**config.mk**
```make
export PLATFORM = asap7
export DESIGN_NAME = frame_buffer_writer
export DESIGN_NICKNAME = d
export VERILOG_FILES = /design/src/rtl/frame_buffer_writer.sv
export SDC_FILE = /design/constraint.sdc
export NUM_CORES = 1
export LEC_CHECK = 0
export ABC_AREA = 1
export BUFFER_PORTS_ARGS = -buffer_cell BUFx4_ASAP7_75t_R
export CAP_MARGIN = 20
export CORE_UTILIZATION = 61
export CORNER = TC
export CTS_BUF_LIST = BUFx4_ASAP7_75t_R BUFx8_ASAP7_75t_R
export DETAILED_ROUTE_END_ITERATION = 6
export PLACE_DENSITY = 0.83
export SLEW_MARGIN = 20
export SYNTH_ARGS = -nofsm -noshare
export SYNTH_HDL_FRONTEND = slang
export SYNTH_SLANG_ARGS = --single-unit
```
**constraint.sdc**
```tcl
# times in ps, capacitances in fF
create_clock -name clk -period 430 [get_ports clk]
set_input_delay 21.5 -clock clk [delete_from_list [all_inputs] [get_ports clk]]
set_output_delay 21.5 -clock clk [all_outputs]
set_load 2 [all_outputs]
```
**src/rtl/frame_buffer_writer.sv**
```systemverilog
// Frame-buffer write port: buffers masked-pixel beats and drains them into VGA RAM.
// Tracks raster position, flags order/range errors and counts completed frames.
module frame_buffer_writer #(
  parameter int ROWS       = 240,
  parameter int COLS       = 320,
  parameter int FIFO_DEPTH = 4
) (
  input  logic        clk,
  input  logic        rst,
  input  logic        in_valid,
  output logic        in_ready,
  input  logic [11:0] in_pixel,
  input  logic [7:0]  in_row,
  input  logic [8:0]  in_col,
  input  logic        wr_grant,
  output logic        wr_en,
  output logic [7:0]  wr_row,
  output logic [8:0]  wr_col,
  output logic [11:0] wr_pixel,
  output logic        frame_done,
  output logic [7:0]  frame_count,
  output logic        seq_error,
  output logic        range_error,
  input  logic        clr_err,
  output logic        busy
);

  localparam int AW = $clog2(FIFO_DEPTH);
  localparam logic [AW:0] FULL     = (AW+1)'(FIFO_DEPTH);
  localparam logic [7:0]  LAST_ROW = 8'(ROWS - 1);
  localparam logic [8:0]  LAST_COL = 9'(COLS - 1);

  localparam logic [0:0] IDLE   = 1'b0;
  localparam logic [0:0] ACTIVE = 1'b1;

  typedef struct packed {
    logic [11:0] pixel;
    logic [7:0]  row;
    logic [8:0]  col;
  } beat_t;

  beat_t         mem [FIFO_DEPTH];
  logic [AW-1:0] wptr;
  logic [AW-1:0] rptr;
  logic [AW:0]   count;
  logic [0:0]    state;
  logic [7:0]    erow;
  logic [8:0]    ecol;

  logic  in_range;
  logic  accept;
  logic  push;
  logic  pop;
  beat_t head;
  logic  match;
  logic  last;
  logic [7:0] nrow;
  logic [8:0] ncol;

  // Ready depends on registered occupancy only, so a full FIFO
  // refuses a beat even when a pop happens on the same edge.
  assign in_ready = (count != FULL);
  assign in_range = (in_row <= LAST_ROW) && (in_col <= LAST_COL);
  assign accept   = in_valid && in_ready;
  assign push     = accept && in_range;
  assign pop      = (count != '0) && wr_grant;
  assign head     = mem[rptr];
  assign match    = (head.row == erow) && (head.col == ecol);
  assign last     = (head.row == LAST_ROW) && (head.col == LAST_COL);
  assign busy     = (state == ACTIVE) || (count != '0);

  // Raster position following the head entry; used to resync on error.
  always_comb begin
    nrow = head.row;
    ncol = head.col + 9'd1;
    if (head.col == LAST_COL) begin
      ncol = '0;
      nrow = (head.row == LAST_ROW) ? 8'd0 : head.row + 8'd1;
    end
  end

  // FIFO storage; contents are don't-care while unoccupied.
  always_ff @(posedge clk) begin
    if (push) mem[wptr] <= '{pixel: in_pixel, row: in_row, col: in_col};
  end

  // FIFO pointers and occupancy.
  always_ff @(posedge clk or posedge rst) begin
    if (rst) begin
      wptr  <= '0;
      rptr  <= '0;
      count <= '0;
    end else begin
      if (push) wptr <= wptr + 1'b1;
      if (pop)  rptr <= rptr + 1'b1;
      unique case ({push, pop})
        2'b10:   count <= count + 1'b1;
        2'b01:   count <= count - 1'b1;
        default: count <= count;
      endcase
    end
  end

  // RAM write port: registers the head entry on each pop.
  always_ff @(posedge clk or posedge rst) begin
    if (rst) begin
      wr_en      <= 1'b0;
      wr_row     <= '0;
      wr_col     <= '0;
      wr_pixel   <= '0;
      frame_done <= 1'b0;
    end else begin
      wr_en      <= pop;
      frame_done <= pop && last;
      if (pop) begin
        wr_row   <= head.row;
        wr_col   <= head.col;
        wr_pixel <= head.pixel;
      end
    end
  end

  // Frame state, expected raster position and frame counter.
  always_ff @(posedge clk or posedge rst) begin
    if (rst) begin
      state       <= IDLE;
      erow        <= '0;
      ecol        <= '0;
      frame_count <= '0;
    end else if (pop) begin
      erow <= nrow;
      ecol <= ncol;
      unique case (1'b1)
        last: begin
          state       <= IDLE;
          frame_count <= frame_count + 8'd1;
        end
        default: state <= ACTIVE;
      endcase
    end
  end

  // Sticky error flags; a new event outranks a simultaneous clear.
  always_ff @(posedge clk or posedge rst) begin
    if (rst) begin
      seq_error   <= 1'b0;
      range_error <= 1'b0;
    end else begin
      if (clr_err) begin
        seq_error   <= 1'b0;
        range_error <= 1'b0;
      end
      if (pop && !match)        seq_error   <= 1'b1;
      if (accept && !in_range)  range_error <= 1'b1;
    end
  end

endmodule

```
# Word-level counts from Yosys, hierarchy flattened
# Memory sizes are Yosys's and may differ from the RTL's.
# Cells that the tools add are included.
dict set report totals {
  ram_bits 116
  n_memories 1
  regBits 66
  elab_cells 58
  out_inout_bits 43
  inputBits 34
}
dict set report op_classes {
  addsub 7
  n_lt_le_gt_ge 2
  mux 10
  n_eq_ne 7
  reduce_logical 17
}
# name words width read_ports rd_ports_with_merged_regs wr line
set memory_table {}
lappend memory_table {mem 4 29 1 0 1 42} ;# beat_t mem [FIFO_DEPTH];
# cell count
set ops {}
lappend ops {{8-bit by 1-bit adder with 8-bit output (second input constant)} 2}
lappend ops {{8-bit two-way mux} 2}
lappend ops {{9-bit by 1-bit adder with 9-bit output (second input constant)} 1}
lappend ops {{9-bit == test} 1}
lappend ops {{9-bit == test (second input constant)} 1}
lappend ops {{9-bit <= comparator (second input constant)} 1}
lappend ops {{1-bit logical AND} 9}
lappend ops {{9-bit two-way mux} 1}
lappend ops {{8-bit == test} 1}
lappend ops {{8-bit == test (second input constant)} 1}
lappend ops {{8-bit <= comparator (second input constant)} 1}
lappend ops {{1-bit two-way mux} 6}
lappend ops {{3-bit case mux with 2 select lines} 1}
lappend ops {{2-bit nonzero test} 3}
lappend ops {{2-bit by 1-bit adder with 2-bit output (second input constant)} 2}
lappend ops {{3-bit by 1-bit adder with 3-bit output (second input constant)} 1}
lappend ops {{3-bit != test (second input constant)} 1}
lappend ops {{3-bit nonzero test} 1}
lappend ops {{3-bit by 1-bit subtractor with 3-bit output (second input constant)} 1}
lappend ops {{2-bit by 1-bit == test with 1-bit output (second input constant)} 1}
lappend ops {{2-bit == test (second input constant)} 1}
lappend ops {{1-bit zero test} 2}
lappend ops {{2-bit AND reduction} 1}
lappend ops {{1-bit logical OR} 1}

# Logic depth before layout (Yosys ltp)
# Gate-level depths: netlist (run 1).
# An unclocked memory read counts as a cell.
dict set report depth {
  word_depth 6
  mapped_depth 14
  depth_no_buf 12
}

# Worst setup path before layout (run 1)
# Ideal clock, no wire load.
dict set report synth_timing {
  path_kind {reg2reg}
  from {register rptr[1]}
  to {register frame_count[1]}
  stages_incl_launch_ff 15
  n_path_buf 3
  t_arrival_ps 331.4
  slack_ps 76.1
  setup_ps 22.5
  cell_sequence {DFFASRHQNx1 -> BUFx12f -> INVx6 -> BUFx12f -> NOR2x2 -> OAI22x1 -> NOR2x2 -> NAND2x2 -> NOR2x2 -> INVx3 -> NOR2x2 -> NAND2x2 -> BUFx12f -> NAND2x2 -> OAI21x1}
}
dict set report synth_via {
  elab_chain_len 4
  elab_cells_between_ends 5
}
# element line
set synth_lines {}
lappend synth_lines {{start, declared} 44} ;# logic [AW-1:0] rptr;
lappend synth_lines {{start signal, assigned} 95} ;# if (pop) rptr <= rptr + 1'b1;
lappend synth_lines {{memory read 4 x 29 bit *} n/a}
lappend synth_lines {{9-bit == test / 8-bit == test (equally long branches)} 69} ;# assign last = (head.row == LAST_ROW) && (head.col == LAST_COL);
lappend synth_lines {{1-bit logical AND *} 69}
lappend synth_lines {{2-bit AND reduction (no source line) *} n/a}
lappend synth_lines {{end signal, assigned} 136} ;# frame_count <= frame_count + 8'd1;
lappend synth_lines {{end, declared} 21} ;# output logic [7:0] frame_count,
# Mark *: on every way between the ends. The rest lies on a longest branch, timed or not.
# A chain may end at the register's enable or synchronous reset.

# Worst setup path after layout (run 1)
dict set report layout_timing {
  from {register rptr[1]}
  to {register frame_count[0]}
}
# Same word-level chain as after synthesis.

==> results of run 1 <==
[worst paths after layout]
| kind | start | end | slack, ps | cells after the start |
|---|---|---|---|---|
| worst min-delay path | in_pixel[1] | mem[3][18] | 2 | 4 |
| min in group asynchronous | rst | frame_count[1] | 5 | 4 |
| worst min register to register | wr_pixel[11] | wr_pixel[11] | 56 | 1 |
| worst max-delay path | rptr[1] | frame_count[0] | 27 | 10 |
| max in group asynchronous | rst | wr_row[6] | 286 | 5 |
| worst max register to register | rptr[1] | frame_count[0] | 27 | 10 |
[sequential cells by signal, indices dropped and copies added (netlist names), 3 cells and up]
| name | count |
|---|---|
| count | 3 |
| wr_pixel | 12 |
| mem | 116 |
| ecol | 9 |
| wr_row | 8 |
| wr_col | 9 |
| frame_count | 8 |
| erow | 8 |
[cell families after synthesis]
group	after synthesis
buffers and inverters	156
other	1
xor gates and xnor gates	29
and+or+nand+nor	360
AOI/OAI and AO/OA	289
DFF	182
[stage by stage]
stage                     setup WS, ps  cell area (µm²)   util
after detailed placement          16.0              146  0.661
after global placement            22.6              146  0.661
after CTS                         16.5              157  0.710
final                             27.2              159  0.716
after global routing              19.7              159  0.716
after floorplan                   76.1              140      -
[worst max-delay path, stage by stage, from the launching register on]
cell,delay [ps]
DFFASRHQNx1_ASAP7_75t_R,68
BUFx6f_ASAP7_75t_R,29
BUFx6f_ASAP7_75t_R,32
NAND2x1_ASAP7_75t_R,37
INVx1_ASAP7_75t_R,15
NOR2x1_ASAP7_75t_R,18
NOR2x1_ASAP7_75t_R,24
OAI21x1_ASAP7_75t_R,22
NOR3x2_ASAP7_75t_R,25
NAND2x2_ASAP7_75t_R,51
XOR2x1_ASAP7_75t_R,35
[power by group]
group | total, mW | switching, mW | internal (mW)
clock | 0.365 | 0.211 | 0.154
sequential | 1.11 | 0.200 | 0.912
combinational | 1.57 | 0.852 | 0.718
[layer usage]
metal / share of wire / global-route usage / up-vias
M7: 0 / 0 / -
M6: 0 / 0 / 0
M5: 0.018 / 0.0211 / 0
M4: 0.080 / 0.0290 / 48
M3: 0.49 / 0.200 / 396
M2: 0.41 / 0.245 / 4880
M1: - / - / 3594
[layout by cell type (no fill, tap or decap), drive strengths merged]
cell / synthesis / routed
AOI21: 18 / 18
AND3: 8 / 8
XOR2: 22 / 22
OA21: 12 / 12
XNOR2: 7 / 7
NAND2: 56 / 56
TIEHI: 1 / 66
AO21: 167 / 167
AO22: 2 / 2
AND2: 3 / 3
OAI21: 65 / 65
NAND3: 6 / 6
AO221: 11 / 11
AO32: 2 / 2
BUF: 59 / 194
INV: 97 / 106
OR2: 12 / 12
DFFHQN: 116 / 116
CKINVDC: 0 / 7
NOR2: 264 / 264
OR3: 4 / 4
OAI22: 12 / 12
NOR3: 7 / 7
DFFASRHQN: 66 / 66
[timing repair]
item                       CTS  global route
hold buffers                68            16
resized for setup            0             0
setup buffers                0             1
hold endpoints to repair   158            54
setup endpoints to repair    0             5
[layout make-up]
type	instances	area, µm²
tie cells	66	2.89
inverters	97	4.45
multi-input cells	678	67.3
repair inverters	1	0.0875
clock inverters	15	3.09
repair buffers	177	15.8
fillers	1105	62.8
flip-flops and latches	182	58.8
well taps	110	3.21
clock buffers	17	2.90
==> report_table.html, run 1 <==
<table>
<tr><th>Metric</th><th>Value</th></tr>
<tr><th colspan="2">Outcome</th></tr>
<tr><td>Status</td><td>finished, final reports clean</td></tr>
<tr><th colspan="2">Synthesis</th></tr>
<tr><td>Post-synthesis share of cell area spent on and, or, nand and nor gates</td><td>0.243</td></tr>
<tr><td>Compound-Gate Fraction of Synth Area</td><td>0.215</td></tr>
<tr><td>Library cell with the highest instance count after synthesis</td><td>NOR2x1_ASAP7_75t_R</td></tr>
<tr><td>Primary FF master, synth</td><td>DFFHQNx1_ASAP7_75t_R</td></tr>
<tr><td>Share of the yosys chip area belonging to registers</td><td>0.430</td></tr>
<tr><td>Syn Std Cell Area</td><td>137 µm²</td></tr>
<tr><td>Mean post-synth cell area</td><td>0.135 µm²</td></tr>
<tr><td>Xor/xnor share of the synthesized area</td><td>0.0342</td></tr>
<tr><td>Synthesis-stage register bit count</td><td>182</td></tr>
<tr><td>Yosys top cell by area</td><td>DFFHQNx1_ASAP7_75t_R</td></tr>
<tr><td>Number of standard cells after synthesis</td><td>1,017</td></tr>
<tr><td>Share of flip-flops with an asynchronous set or reset</td><td>0.363</td></tr>
<tr><td>Share of the synthesized area in the top cell type</td><td>0.247</td></tr>
<tr><td>Leading cell types by count after synthesis</td><td>NOR2x1_ASAP7_75t_R, AO21x1_ASAP7_75t_R, DFFHQNx1_ASAP7_75t_R</td></tr>
<tr><td>Count of unique library cells instantiated by Yosys</td><td>36</td></tr>
<tr><td>Yosys Warn Count</td><td>1</td></tr>
<tr><td>Largest family of logic cells by synthesized area</td><td>simple AND/OR/NAND/NOR gates</td></tr>
<tr><td>Cells taking the most area after synthesis</td><td>DFFHQNx1_ASAP7_75t_R, DFFASRHQNx1_ASAP7_75t_R, NOR2x1_ASAP7_75t_R</td></tr>
<tr><td>Post-synthesis adder-cell area fraction</td><td>0</td></tr>
<tr><th colspan="2">Worst setup path</th></tr>
<tr><td>Required time reported for the critical path endpoint</td><td>494 ps</td></tr>
<tr><td>Kind of critical path</td><td>reg -&gt; reg</td></tr>
<tr><td>Element type at the critical path start</td><td>flip-flop</td></tr>
<tr><td>Largest fanout on the critical path</td><td>37</td></tr>
<tr><td>Data arrival, critical path</td><td>467 ps</td></tr>
<tr><td>Critical path capture point type</td><td>flip-flop</td></tr>
<tr><th colspan="2">Floorplanning</th></tr>
<tr><td>Die extent in y</td><td>17.0 µm</td></tr>
<tr><td>Number of top-level design ports</td><td>77</td></tr>
<tr><td>Starting utilization of the core area</td><td>0.618</td></tr>
<tr><td>Number of rows in the core area</td><td>55</td></tr>
<tr><td>Die footprint</td><td>288 µm²</td></tr>
<tr><td>Die outline width</td><td>17.0 µm</td></tr>
<tr><td>CORE AREA</td><td>221 µm²</td></tr>
<tr><th colspan="2">Route</th></tr>
<tr><td>Detailed-routing iteration count for the pre-antenna-repair pass</td><td>3</td></tr>
<tr><td>Post-detailed-routing wire length</td><td>2360 µm</td></tr>
<tr><td>DR DRC count</td><td>0</td></tr>
<tr><td>Drt initial violations</td><td>256</td></tr>
<tr><td>Via-per-instance ratio</td><td>6.64</td></tr>
<tr><td>Mean routed wirelength per cell</td><td>1.76 µm</td></tr>
<tr><td>Antenna-violating nets left</td><td>0</td></tr>
<tr><td>Routed length on M2</td><td>964 µm</td></tr>
<tr><td>Vias after detailed routing</td><td>8,918</td></tr>
<tr><td>M3 WL</td><td>1160 µm</td></tr>
<tr><td>Sum of M4 wire segment lengths after detailed routing</td><td>190 µm</td></tr>
<tr><th colspan="2">Layout</th></tr>
<tr><td>Fraction of layout cells with a size suffix above 1</td><td>0.229</td></tr>
<tr><td>Count of antenna diodes in the layout</td><td>0</td></tr>
<tr><td>P&amp;R area growth vs syn</td><td>15.9%</td></tr>
<tr><td>Total Nets Final</td><td>1,254</td></tr>
<tr><td>Filler-free cell count of the finished design</td><td>1,343</td></tr>
<tr><th colspan="2">GRT</th></tr>
<tr><td>Via count of the first global-routing pass</td><td>8,315</td></tr>
<tr><td>Gr usage total</td><td>0.101</td></tr>
<tr><td>Largest net degree at the start of global routing</td><td>60</td></tr>
<tr><td>Remaining global-route overflow</td><td>0</td></tr>
<tr><td>Global-route wire length before repair</td><td>3840 µm</td></tr>
<tr><th colspan="2">Placed design</th></tr>
<tr><td>HPWL after detailed placement</td><td>1530 µm</td></tr>
<tr><td># port buffers</td><td>76</td></tr>
<tr><td>Placer congestion estimate</td><td>0.555</td></tr>
<tr><td>Count of placed standard cells including taps</td><td>1,225</td></tr>
<tr><th colspan="2">Flow run</th></tr>
<tr><td>Number of maximum-capacitance constraint violations</td><td>0</td></tr>
<tr><th colspan="2">Power and ir drop</th></tr>
<tr><td>Peak VDD IR</td><td>6060 µV</td></tr>
<tr><td>Pwr per Cell Area</td><td>19,200 nW/µm²</td></tr>
<tr><td>Pleak</td><td>114 nW</td></tr>
<tr><td>Post-route total power</td><td>3.05 mW</td></tr>
<tr><th colspan="2">STA</th></tr>
<tr><td>Ratio of final minimum period to clock period</td><td>0.937</td></tr>
<tr><td>TNS Setup</td><td>0 ps</td></tr>
<tr><td>Count of endpoints failing setup in the final report</td><td>0</td></tr>
<tr><td>Final number of max-transition violations</td><td>0</td></tr>
<tr><td>Rel. slew slack</td><td>0.449</td></tr>
<tr><td>Worst setup skew after layout</td><td>10.6 ps</td></tr>
<tr><td>Final number of hold-violating endpoints</td><td>0</td></tr>
<tr><td>Achievable Freq</td><td>2480 MHz</td></tr>
<tr><td>Shortest period the worst path allows</td><td>403 ps</td></tr>
<tr><td>Worst slack on hold paths</td><td>2.00 ps</td></tr>
<tr><td>Unrepaired setup endpoints after global routing</td><td>no</td></tr>
<tr><td>Slew @ Worst Pin</td><td>176 ps</td></tr>
<tr><th colspan="2">CTS</th></tr>
<tr><td>Maximum root-to-sink buffer count</td><td>2</td></tr>
<tr><td>Cell chosen for the clock root</td><td>BUFx4_ASAP7_75t_R</td></tr>
<tr><td>Clock tree from TritonCTS</td><td>done</td></tr>
<tr><td>Clock insertion delay at the later pin of the skew report</td><td>86 ps</td></tr>
<tr><td>Number of H-tree levels</td><td>4</td></tr>
<tr><td>Clock transition at the registers of the reported paths</td><td>26 ps</td></tr>
<tr><td>Sink Count</td><td>182</td></tr>
<tr><td>Number of buffers created by CTS</td><td>17</td></tr>
<tr><th colspan="2">Worst hold path</th></tr>
<tr><td>Worst Hold Class</td><td>in -&gt; reg</td></tr>
</table>
(Power assumes the default switching activity.)
==> run 2, diff against run 1 <==
- CORE_ASPECT_RATIO: not set -> 0.7
- MAX_ROUTING_LAYER: not set -> M5
==> run 2 against run 1 <==
Compared with the run above: register-to-register slack worse by 11 ps; critical path depth is the same; clock skew decreased by 3.9 ps; die area rose by 0.33%; highest routed layer unchanged; core utilization is 1.4 points lower; worst setup slack got worse by 11 ps; sequential power hardly changed; non-clock buffer count decreased by 10; combinational power about the same.
==> report_table.html, run 2 (synthesis gave the netlist of run 1 again) <==
<table>
<tr><th>Metric</th><th>Value</th></tr>
<tr><th colspan="2">Outcome</th></tr>
<tr><td>Status</td><td>finished, final reports clean</td></tr>
<tr><th colspan="2">Layout</th></tr>
<tr><td>Highest-count cells in the layout ignoring fill and taps</td><td>NOR2x1_ASAP7_75t_R, AO21x1_ASAP7_75t_R, DFFHQNx1_ASAP7_75t_R</td></tr>
<tr><td>Filler-free cell count of the finished design</td><td>1,313 (-2.2%)</td></tr>
<tr><td>Largest reg by FF count</td><td>mem</td></tr>
<tr><td>P&amp;R area growth vs syn</td><td>13.9%</td></tr>
<tr><td>Total Nets Final</td><td>1,243 (-0.88%)</td></tr>
<tr><td>Commonest non-fill, non-tap cell in the layout</td><td>NOR2x1_ASAP7_75t_R</td></tr>
<tr><td>Area used by multi-input combinational logic</td><td>67.4 µm² (+0.17%)</td></tr>
<tr><td>Number of flip-flops in the largest register</td><td>116 (unchanged)</td></tr>
<tr><td>Register cell area after layout</td><td>58.8 µm² (unchanged)</td></tr>
<tr><td># fillers</td><td>1,069 (-3.3%)</td></tr>
<tr><td>Fraction of layout cells with a size suffix above 1</td><td>0.223 (-0.00594)</td></tr>
<tr><td>Largest registers</td><td>mem: 116 flops, wr_pixel: 12 flops</td></tr>
<tr><td>Count of antenna diodes in the layout</td><td>0 (unchanged)</td></tr>
<tr><td>Final core utilization</td><td>0.702 (-0.0142)</td></tr>
<tr><th colspan="2">STA</th></tr>
<tr><td>Slew @ Worst Pin</td><td>145 ps (-31.5 ps)</td></tr>
<tr><td>Worst setup skew after layout</td><td>6.67 ps (-3.88 ps)</td></tr>
<tr><td>Ratio of final minimum period to clock period</td><td>0.961 (+0.0248)</td></tr>
<tr><td>Rel. slew slack</td><td>0.547 (+0.0984)</td></tr>
<tr><td>Unrepaired setup endpoints after global routing</td><td>no</td></tr>
<tr><td>TNS Setup</td><td>0 ps (unchanged)</td></tr>
<tr><td>Final number of hold-violating endpoints</td><td>0 (unchanged)</td></tr>
<tr><td>Shortest period the worst path allows</td><td>413 ps (+10.7 ps)</td></tr>
<tr><td>Final number of max-transition violations</td><td>0 (unchanged)</td></tr>
<tr><td>Worst slack on hold paths</td><td>1.71 ps (-0.283 ps)</td></tr>
<tr><td>Achievable Freq</td><td>2420 MHz (-2.6%)</td></tr>
<tr><td>Count of endpoints failing setup in the final report</td><td>0 (unchanged)</td></tr>
<tr><th colspan="2">Route</th></tr>
<tr><td>Detailed-routing iteration count for the pre-antenna-repair pass</td><td>4 (+1)</td></tr>
<tr><td>Mean routed wirelength per cell</td><td>1.84 µm (+4.5%)</td></tr>
<tr><td>Antenna-violating nets left</td><td>0 (unchanged)</td></tr>
<tr><td>Via-per-instance ratio</td><td>6.75 (+1.7%)</td></tr>
<tr><td>DR DRC count</td><td>0 (unchanged)</td></tr>
<tr><td>Vias after detailed routing</td><td>8,864 (-0.61%)</td></tr>
<tr><td>Drt initial violations</td><td>259 (+1.2%)</td></tr>
<tr><td>Post-detailed-routing wire length</td><td>2410 µm (+2.1%)</td></tr>
<tr><th colspan="2">GRT</th></tr>
<tr><td>Global-route wire length before repair</td><td>3900 µm (+1.6%)</td></tr>
<tr><td>Gr usage total</td><td>0.135 (+0.0340)</td></tr>
<tr><td>Largest net degree at the start of global routing</td><td>94 (+57%)</td></tr>
<tr><td>Remaining global-route overflow</td><td>0 (unchanged)</td></tr>
<tr><td>Via count of the first global-routing pass</td><td>8,299 (-0.19%)</td></tr>
<tr><th colspan="2">Power and ir drop</th></tr>
<tr><td>Post-route total power</td><td>3.02 mW (-0.72%)</td></tr>
<tr><td>Pwr per Cell Area</td><td>19,400 nW/µm² (+0.98%)</td></tr>
<tr><td>Peak VDD IR</td><td>7400 µV (+22%)</td></tr>
<tr><td>Pleak</td><td>114 nW (+0.27%)</td></tr>
<tr><th colspan="2">Worst setup path</th></tr>
<tr><td>Delay of the slowest critical-path stage</td><td>85 ps (+17 ps)</td></tr>
<tr><td>Kind of critical path</td><td>reg -&gt; reg</td></tr>
<tr><td>Buffers &amp; Inverters on Critical Path</td><td>2 (-1)</td></tr>
<tr><td>Critical path capture point type</td><td>flip-flop</td></tr>
<tr><td>Cell at the slowest stage of the critical path</td><td>DFFASRHQNx1_ASAP7_75t_R</td></tr>
<tr><td>Required time reported for the critical path endpoint</td><td>492 ps (-2 ps)</td></tr>
<tr><td>Largest delay share family, worst path</td><td>simple AND/OR/NAND/NOR gates</td></tr>
<tr><td>Data arrival, critical path</td><td>475 ps (+9 ps)</td></tr>
<tr><td>Largest fanout on the critical path</td><td>93 (+150%)</td></tr>
<tr><td>Element type at the critical path start</td><td>flip-flop</td></tr>
<tr><td>Cell Chain, Critical Path</td><td>BUFx12f -&gt; OAI21x1 -&gt; OAI22x1 -&gt; NOR2x1 -&gt; NAND2x1 -&gt; NOR3x2 -&gt; BUFx3 -&gt; AOI21x1 -&gt; NAND2x1 -&gt; OAI21x1</td></tr>
<tr><th colspan="2">Placed design</th></tr>
<tr><td>Placer congestion estimate</td><td>0.609 (+9.8%)</td></tr>
<tr><td>HPWL after detailed placement</td><td>1580 µm (+3.4%)</td></tr>
<tr><td># port buffers</td><td>76 (unchanged)</td></tr>
<tr><td>Count of placed standard cells including taps</td><td>1,208 (-1.4%)</td></tr>
<tr><th colspan="2">Flow run</th></tr>
<tr><td>Number of maximum-capacitance constraint violations</td><td>0 (unchanged)</td></tr>
<tr><th colspan="2">CTS</th></tr>
<tr><td>Maximum root-to-sink buffer count</td><td>2 (unchanged)</td></tr>
<tr><td>Sink Count</td><td>182 (unchanged)</td></tr>
<tr><td>Clock transition at the registers of the reported paths</td><td>20 ps (-6 ps)</td></tr>
<tr><td>Cell chosen for the clock root</td><td>BUFx4_ASAP7_75t_R</td></tr>
<tr><td>Clock insertion delay at the later pin of the skew report</td><td>83 ps (-3 ps)</td></tr>
<tr><td>Clock tree from TritonCTS</td><td>done</td></tr>
<tr><td>Number of buffers created by CTS</td><td>17 (unchanged)</td></tr>
<tr><td>Number of H-tree levels</td><td>4 (unchanged)</td></tr>
<tr><th colspan="2">Floorplanning</th></tr>
<tr><td>Number of rows in the core area</td><td>46 (-16%)</td></tr>
<tr><td>Starting utilization of the core area</td><td>0.616 (-0.00187)</td></tr>
<tr><td>Die outline width</td><td>19.9 µm (+17%)</td></tr>
<tr><td>Die footprint</td><td>289 µm² (+0.33%)</td></tr>
<tr><td>CORE AREA</td><td>222 µm² (+0.30%)</td></tr>
<tr><td>Number of top-level design ports</td><td>77 (unchanged)</td></tr>
<tr><td>Die extent in y</td><td>14.5 µm (-14%)</td></tr>
<tr><th colspan="2">Worst hold path</th></tr>
<tr><td>Worst Hold Class</td><td>in -&gt; async</td></tr>
</table>
-- run 2: cell types whose count changed in the layout (fill, tap and decap cells not counted) --
| cell | change |
|---|---|
| BUFx2_ASAP7_75t_R | -17 |
| BUFx3_ASAP7_75t_R | +6 |
| CKINVDCx6p67_ASAP7_75t_R | -3 |
| BUFx4_ASAP7_75t_R | +2 |
| CKINVDCx5p33_ASAP7_75t_R | -2 |
| CKINVDCx8_ASAP7_75t_R | -2 |
| INVx2_ASAP7_75t_R | +2 |
| NAND2x1_ASAP7_75t_R | -2 |
| NAND2x2_ASAP7_75t_R | +2 |
| BUFx12f_ASAP7_75t_R | +1 |
| BUFx8_ASAP7_75t_R | +1 |
| INVx5_ASAP7_75t_R | -1 |
| INVx6_ASAP7_75t_R | +1 |
-- run 2: repair_timing --
item,CTS,global route
endpoints found under the hold margin,143,0
hold buffers,67,0
setup buffers,0,7
gates resized for setup,0,3
setup endpoints to repair,0,8
-- run 2: worst reg2reg max path, delay by kind of cell, from the launching register on --
family          cells  stage delay (ps)
compound gates      4              119
simple gates        4              101
buf+inv             2               89
flops               1               85
-- run 2: where the power goes --
part	leakage (nW)	internal [mW]	switching, mW
Combinational	70.8	0.717	0.852
Clock	5.57	0.158	0.183
Sequential	37.9	0.914	0.201
Total	114	1.79	1.24
-- run 2: final timing paths --
kind	to	start	cells past startpoint	slack, ps
worst min-delay path	wr_en	rst	4	2
max in group asynchronous	ecol[2]	rst	5	300
worst max register to register	erow[5]	rptr[1]	10	17
worst min register to register	wr_pixel[11]	wr_pixel[11]	1	57
worst max-delay path	erow[5]	rptr[1]	10	17
min in group clk	range_error	clr_err	5	5
-- run 2: layout make-up --
| cell class | instances | share of cell area |
|---|---|---|
| Timing Repair Buffer | 167 | 0.0983 |
| Sequential cell | 182 | 0.377 |
| Clock buffer | 20 | 0.0210 |
| Clock inverter | 11 | 0.00627 |
| Tap cell | 92 | 0.0172 |
| Multi-Input combinational cell | 678 | 0.433 |
| Tie cell | 66 | 0.0185 |
| Inverter | 97 | 0.0285 |
-- run 2: through the flow --
step | setup WS (ps) | area (µm²)
final | 16.6 | 156
after global routing | 6.45 | 156
after CTS | 5.25 | 155
after detailed placement | 8.03 | 146
after global placement | 11.3 | 146
after floorplan | 76.1 | 140
-- run 2: routing by layer --
| layer | vias up | wire, µm | global-route usage |
|---|---|---|---|
| M1 | 3572 | - | - |
| M2 | 4808 | 967 | 0.251 |
| M3 | 419 | 1170 | 0.205 |
| M4 | 65 | 213 | 0.0309 |
| M5 | 0 | 57 | 0.0212 |
| M6 | 0 | 0 | - |
| M7 | - | 0 | - |
==> run 3, diff against run 2 <==
- PLACE_DENSITY: 0.83 -> 0.8
==> run 3 against run 2 <==
Compared with the run above: the run now ends with negative hold slack unresolved; worst setup slack gained 3.0 ps; fmax is 0.73% higher; design area hardly changed; routed wire length shrank 0.29%; register-to-register slack improved by 3 ps; flip-flop and latch count unchanged; largest power group unchanged.
==> report_table.html, run 3 (synthesis gave the netlist of run 1 again) <==
<table>
<tr><th>Metric</th><th>Value</th></tr>
<tr><th colspan="2">Outcome</th></tr>
<tr><td>Status</td><td>finished, violations left</td></tr>
<tr><td>Failing checks</td><td>negative hold slack</td></tr>
<tr><th colspan="2">GRT</th></tr>
<tr><td>Remaining global-route overflow</td><td>0 (unchanged)</td></tr>
<tr><td>Largest net degree at the start of global routing</td><td>69 (-27%)</td></tr>
<tr><td>M2 track demand over resource</td><td>0.259 (+0.00818)</td></tr>
<tr><td>Global-route M4 utilization</td><td>0.0263 (-0.00465)</td></tr>
<tr><td>Routing layer with the top usage in global route</td><td>M2</td></tr>
<tr><td>Gr usage total</td><td>0.136 (+0.000647)</td></tr>
<tr><td>Via count of the first global-routing pass</td><td>8,246 (-0.64%)</td></tr>
<tr><td>M3 track demand over resource</td><td>0.202 (-0.00275)</td></tr>
<tr><td>Global-route wire length before repair</td><td>3910 µm (+0.36%)</td></tr>
<tr><th colspan="2">CTS</th></tr>
<tr><td>Maximum root-to-sink buffer count</td><td>2 (unchanged)</td></tr>
<tr><td>Post-CTS sizing</td><td>0 (unchanged)</td></tr>
<tr><td>Number of H-tree levels</td><td>4 (unchanged)</td></tr>
<tr><td>Sink Count</td><td>182 (unchanged)</td></tr>
<tr><td>Clock insertion delay at the later pin of the skew report</td><td>83 ps (about the same)</td></tr>
<tr><td>Number of buffers created by CTS</td><td>17 (unchanged)</td></tr>
<tr><td>Clock tree from TritonCTS</td><td>done</td></tr>
<tr><td>Cell chosen for the clock root</td><td>BUFx4_ASAP7_75t_R</td></tr>
<tr><td>Clock transition at the registers of the reported paths</td><td>19 ps (about the same)</td></tr>
<tr><th colspan="2">STA</th></tr>
<tr><td>Shortest period the worst path allows</td><td>410 ps (-3.00 ps)</td></tr>
<tr><td>Unrepaired setup endpoints after global routing</td><td>no</td></tr>
<tr><td>Slew @ Worst Pin</td><td>201 ps (+56.1 ps)</td></tr>
<tr><td>Ratio of final minimum period to clock period</td><td>0.954 (-0.00698)</td></tr>
<tr><td>Rel. slew slack</td><td>0.372 (-0.175)</td></tr>
<tr><td>Worst setup skew after layout</td><td>6.92 ps (+0.244 ps)</td></tr>
<tr><td>Final number of max-transition violations</td><td>0 (unchanged)</td></tr>
<tr><td>Count of endpoints failing setup in the final report</td><td>0 (unchanged)</td></tr>
<tr><td>TNS Setup</td><td>0 ps (unchanged)</td></tr>
<tr><td>Final number of hold-violating endpoints</td><td>1 (+1)</td></tr>
<tr><td>Achievable Freq</td><td>2440 MHz (+0.73%)</td></tr>
<tr><td>Worst slack on hold paths</td><td>-0.0266 ps (-1.74 ps)</td></tr>
<tr><th colspan="2">Layout</th></tr>
<tr><td>P&amp;R area growth vs syn</td><td>14.0% (about the same)</td></tr>
<tr><td>Largest reg by FF count</td><td>mem</td></tr>
<tr><td>Final core utilization</td><td>0.703 (about the same)</td></tr>
<tr><td>Highest-count cells in the layout ignoring fill and taps</td><td>NOR2x1_ASAP7_75t_R, AO21x1_ASAP7_75t_R, DFFHQNx1_ASAP7_75t_R</td></tr>
<tr><td>Fraction of layout cells with a size suffix above 1</td><td>0.222 (-0.00118)</td></tr>
<tr><td>Number of flip-flops in the largest register</td><td>116 (unchanged)</td></tr>
<tr><td>Commonest non-fill, non-tap cell in the layout</td><td>NOR2x1_ASAP7_75t_R</td></tr>
<tr><td>Final Instance Area</td><td>156 µm² (about the same)</td></tr>
<tr><td>Largest registers</td><td>mem: 116 flops, wr_pixel: 12 flops</td></tr>
<tr><td>Count of antenna diodes in the layout</td><td>0 (unchanged)</td></tr>
<tr><td>Total Nets Final</td><td>1,244 (+0.080%)</td></tr>
<tr><th colspan="2">Route</th></tr>
<tr><td>Detailed-routing iteration count for the pre-antenna-repair pass</td><td>3 (-1)</td></tr>
<tr><td>Antenna-violating nets left</td><td>0 (unchanged)</td></tr>
<tr><td>Drt initial violations</td><td>150 (-42%)</td></tr>
<tr><td>DR DRC count</td><td>0 (unchanged)</td></tr>
<tr><td>M3 WL</td><td>1150 µm (-1.7%)</td></tr>
<tr><td>Vias after detailed routing</td><td>8,839 (-0.28%)</td></tr>
<tr><td>Routed length on M2</td><td>971 µm (+0.41%)</td></tr>
<tr><td>Sum of M4 wire segment lengths after detailed routing</td><td>226 µm (+6.1%)</td></tr>
<tr><td>Mean routed wirelength per cell</td><td>1.83 µm (-0.44%)</td></tr>
<tr><td>Post-detailed-routing wire length</td><td>2400 µm (-0.29%)</td></tr>
<tr><td>Via-per-instance ratio</td><td>6.72 (-0.43%)</td></tr>
<tr><th colspan="2">Placed design</th></tr>
<tr><td>Cell area after placement</td><td>146 µm² (+0.24%)</td></tr>
<tr><td>HPWL after detailed placement</td><td>1600 µm (+1.2%)</td></tr>
<tr><td># port buffers</td><td>76 (unchanged)</td></tr>
<tr><td>Placer congestion estimate</td><td>0.588 (-3.4%)</td></tr>
<tr><th colspan="2">Floorplanning</th></tr>
<tr><td>Die extent in y</td><td>14.5 µm (unchanged)</td></tr>
<tr><td>CORE AREA</td><td>222 µm² (unchanged)</td></tr>
<tr><td>Starting utilization of the core area</td><td>0.616 (unchanged)</td></tr>
<tr><td>Die outline width</td><td>19.9 µm (unchanged)</td></tr>
<tr><td>Number of top-level design ports</td><td>77 (unchanged)</td></tr>
<tr><td>Die footprint</td><td>289 µm² (unchanged)</td></tr>
<tr><td>Number of rows in the core area</td><td>46 (unchanged)</td></tr>
<tr><th colspan="2">Worst setup path</th></tr>
<tr><td>Startpoint of the worst register-to-register path</td><td>rptr[1]</td></tr>
<tr><td>Required time reported for the critical path endpoint</td><td>493 ps (about the same)</td></tr>
<tr><td>Launch point of the worst path</td><td>rptr[1]</td></tr>
<tr><td>Kind of critical path</td><td>reg -&gt; reg</td></tr>
<tr><td>Largest fanout on the critical path</td><td>83 (-11%)</td></tr>
<tr><td>Data arrival, critical path</td><td>474 ps (-2 ps)</td></tr>
<tr><td>Element type at the critical path start</td><td>flip-flop</td></tr>
<tr><td>Critical path capture point type</td><td>flip-flop</td></tr>
<tr><td>Setup slack on the worst flop-to-flop path</td><td>20 ps (+3 ps)</td></tr>
<tr><th colspan="2">Power and ir drop</th></tr>
<tr><td>Pleak</td><td>114 nW (-0.52%)</td></tr>
<tr><td>Peak VDD IR</td><td>7740 µV (+4.6%)</td></tr>
<tr><td>Pwr per Cell Area</td><td>19,400 nW/µm² (about the same)</td></tr>
<tr><th colspan="2">Worst hold path</th></tr>
<tr><td>Worst Hold Class</td><td>in -&gt; async</td></tr>
<tr><th colspan="2">Flow run</th></tr>
<tr><td>Number of maximum-capacitance constraint violations</td><td>0 (unchanged)</td></tr>
</table>
[run 3: area by class of cell]
cell class	instances	area (µm²)
tap	92	2.68
inverter	97	4.45
clock buffer	18	3.00
timing repair buffer	168	15.3
fill	1140	66.0
tie	66	2.89
multi-input combinational	678	67.3
sequential	182	58.8
clock inverter	14	1.47
[run 3: metal layers]
layer / up-vias / share of wire
M1: 3574 / -
M2: 4795 / 0.40
M3: 409 / 0.48
M4: 61 / 0.094
M5: 0 / 0.022
M6: 0 / 0
M7: - / 0
[run 3: what timing repair did]
action / in CTS / in global routing
setup endpoints to repair: 0 / 9
endpoints found under the hold margin: 164 / 0
setup buffers: 0 / 5
hold buffers: 67 / 0
[run 3: power breakdown]
group / internal (mW) / leakage [nW] / switching (mW)
registers: 0.913 / 37.9 / 0.201
logic: 0.720 / 70.2 / 0.850
clock network: 0.150 / 5.56 / 0.193
[run 3: worst paths after layout]
path	end	depth (start not counted)
min in group clk	mem[3][22]	4
max in group asynchronous	wr_pixel[8]	4
min	wr_row[5]	3
min reg2reg	wr_pixel[11]	1
max reg2reg	erow[6]	10
max	erow[6]	10
[run 3: worst max-delay path, cell delays in order (launching register included)]
cell and delay (ps):
DFFASRHQNx1_ASAP7_75t_R 79, BUFx10_ASAP7_75t_R 59, OAI21x1_ASAP7_75t_R 27, OAI22x1_ASAP7_75t_R 28, NOR2x1_ASAP7_75t_R 25, NAND2x1_ASAP7_75t_R 37, NOR3x2_ASAP7_75t_R 25, BUFx3_ASAP7_75t_R 34
AOI21x1_ASAP7_75t_R 26, NAND2x1_ASAP7_75t_R 14, OAI21x1_ASAP7_75t_R 13
[run 3: through the flow]
| step | power, mW | cells | setup WS, ps |
|---|---|---|---|
| final | 3.03 | 1315 | 19.6 |
| after global routing | 3.14 | 1315 | 11.3 |
| after CTS | 3.04 | 1311 | 7.60 |
| after detailed placement | 2.69 | 1212 | 7.48 |
| after global placement | 2.67 | 1212 | 12.5 |
| after floorplan | 2.52 | 1082 | 76.1 |
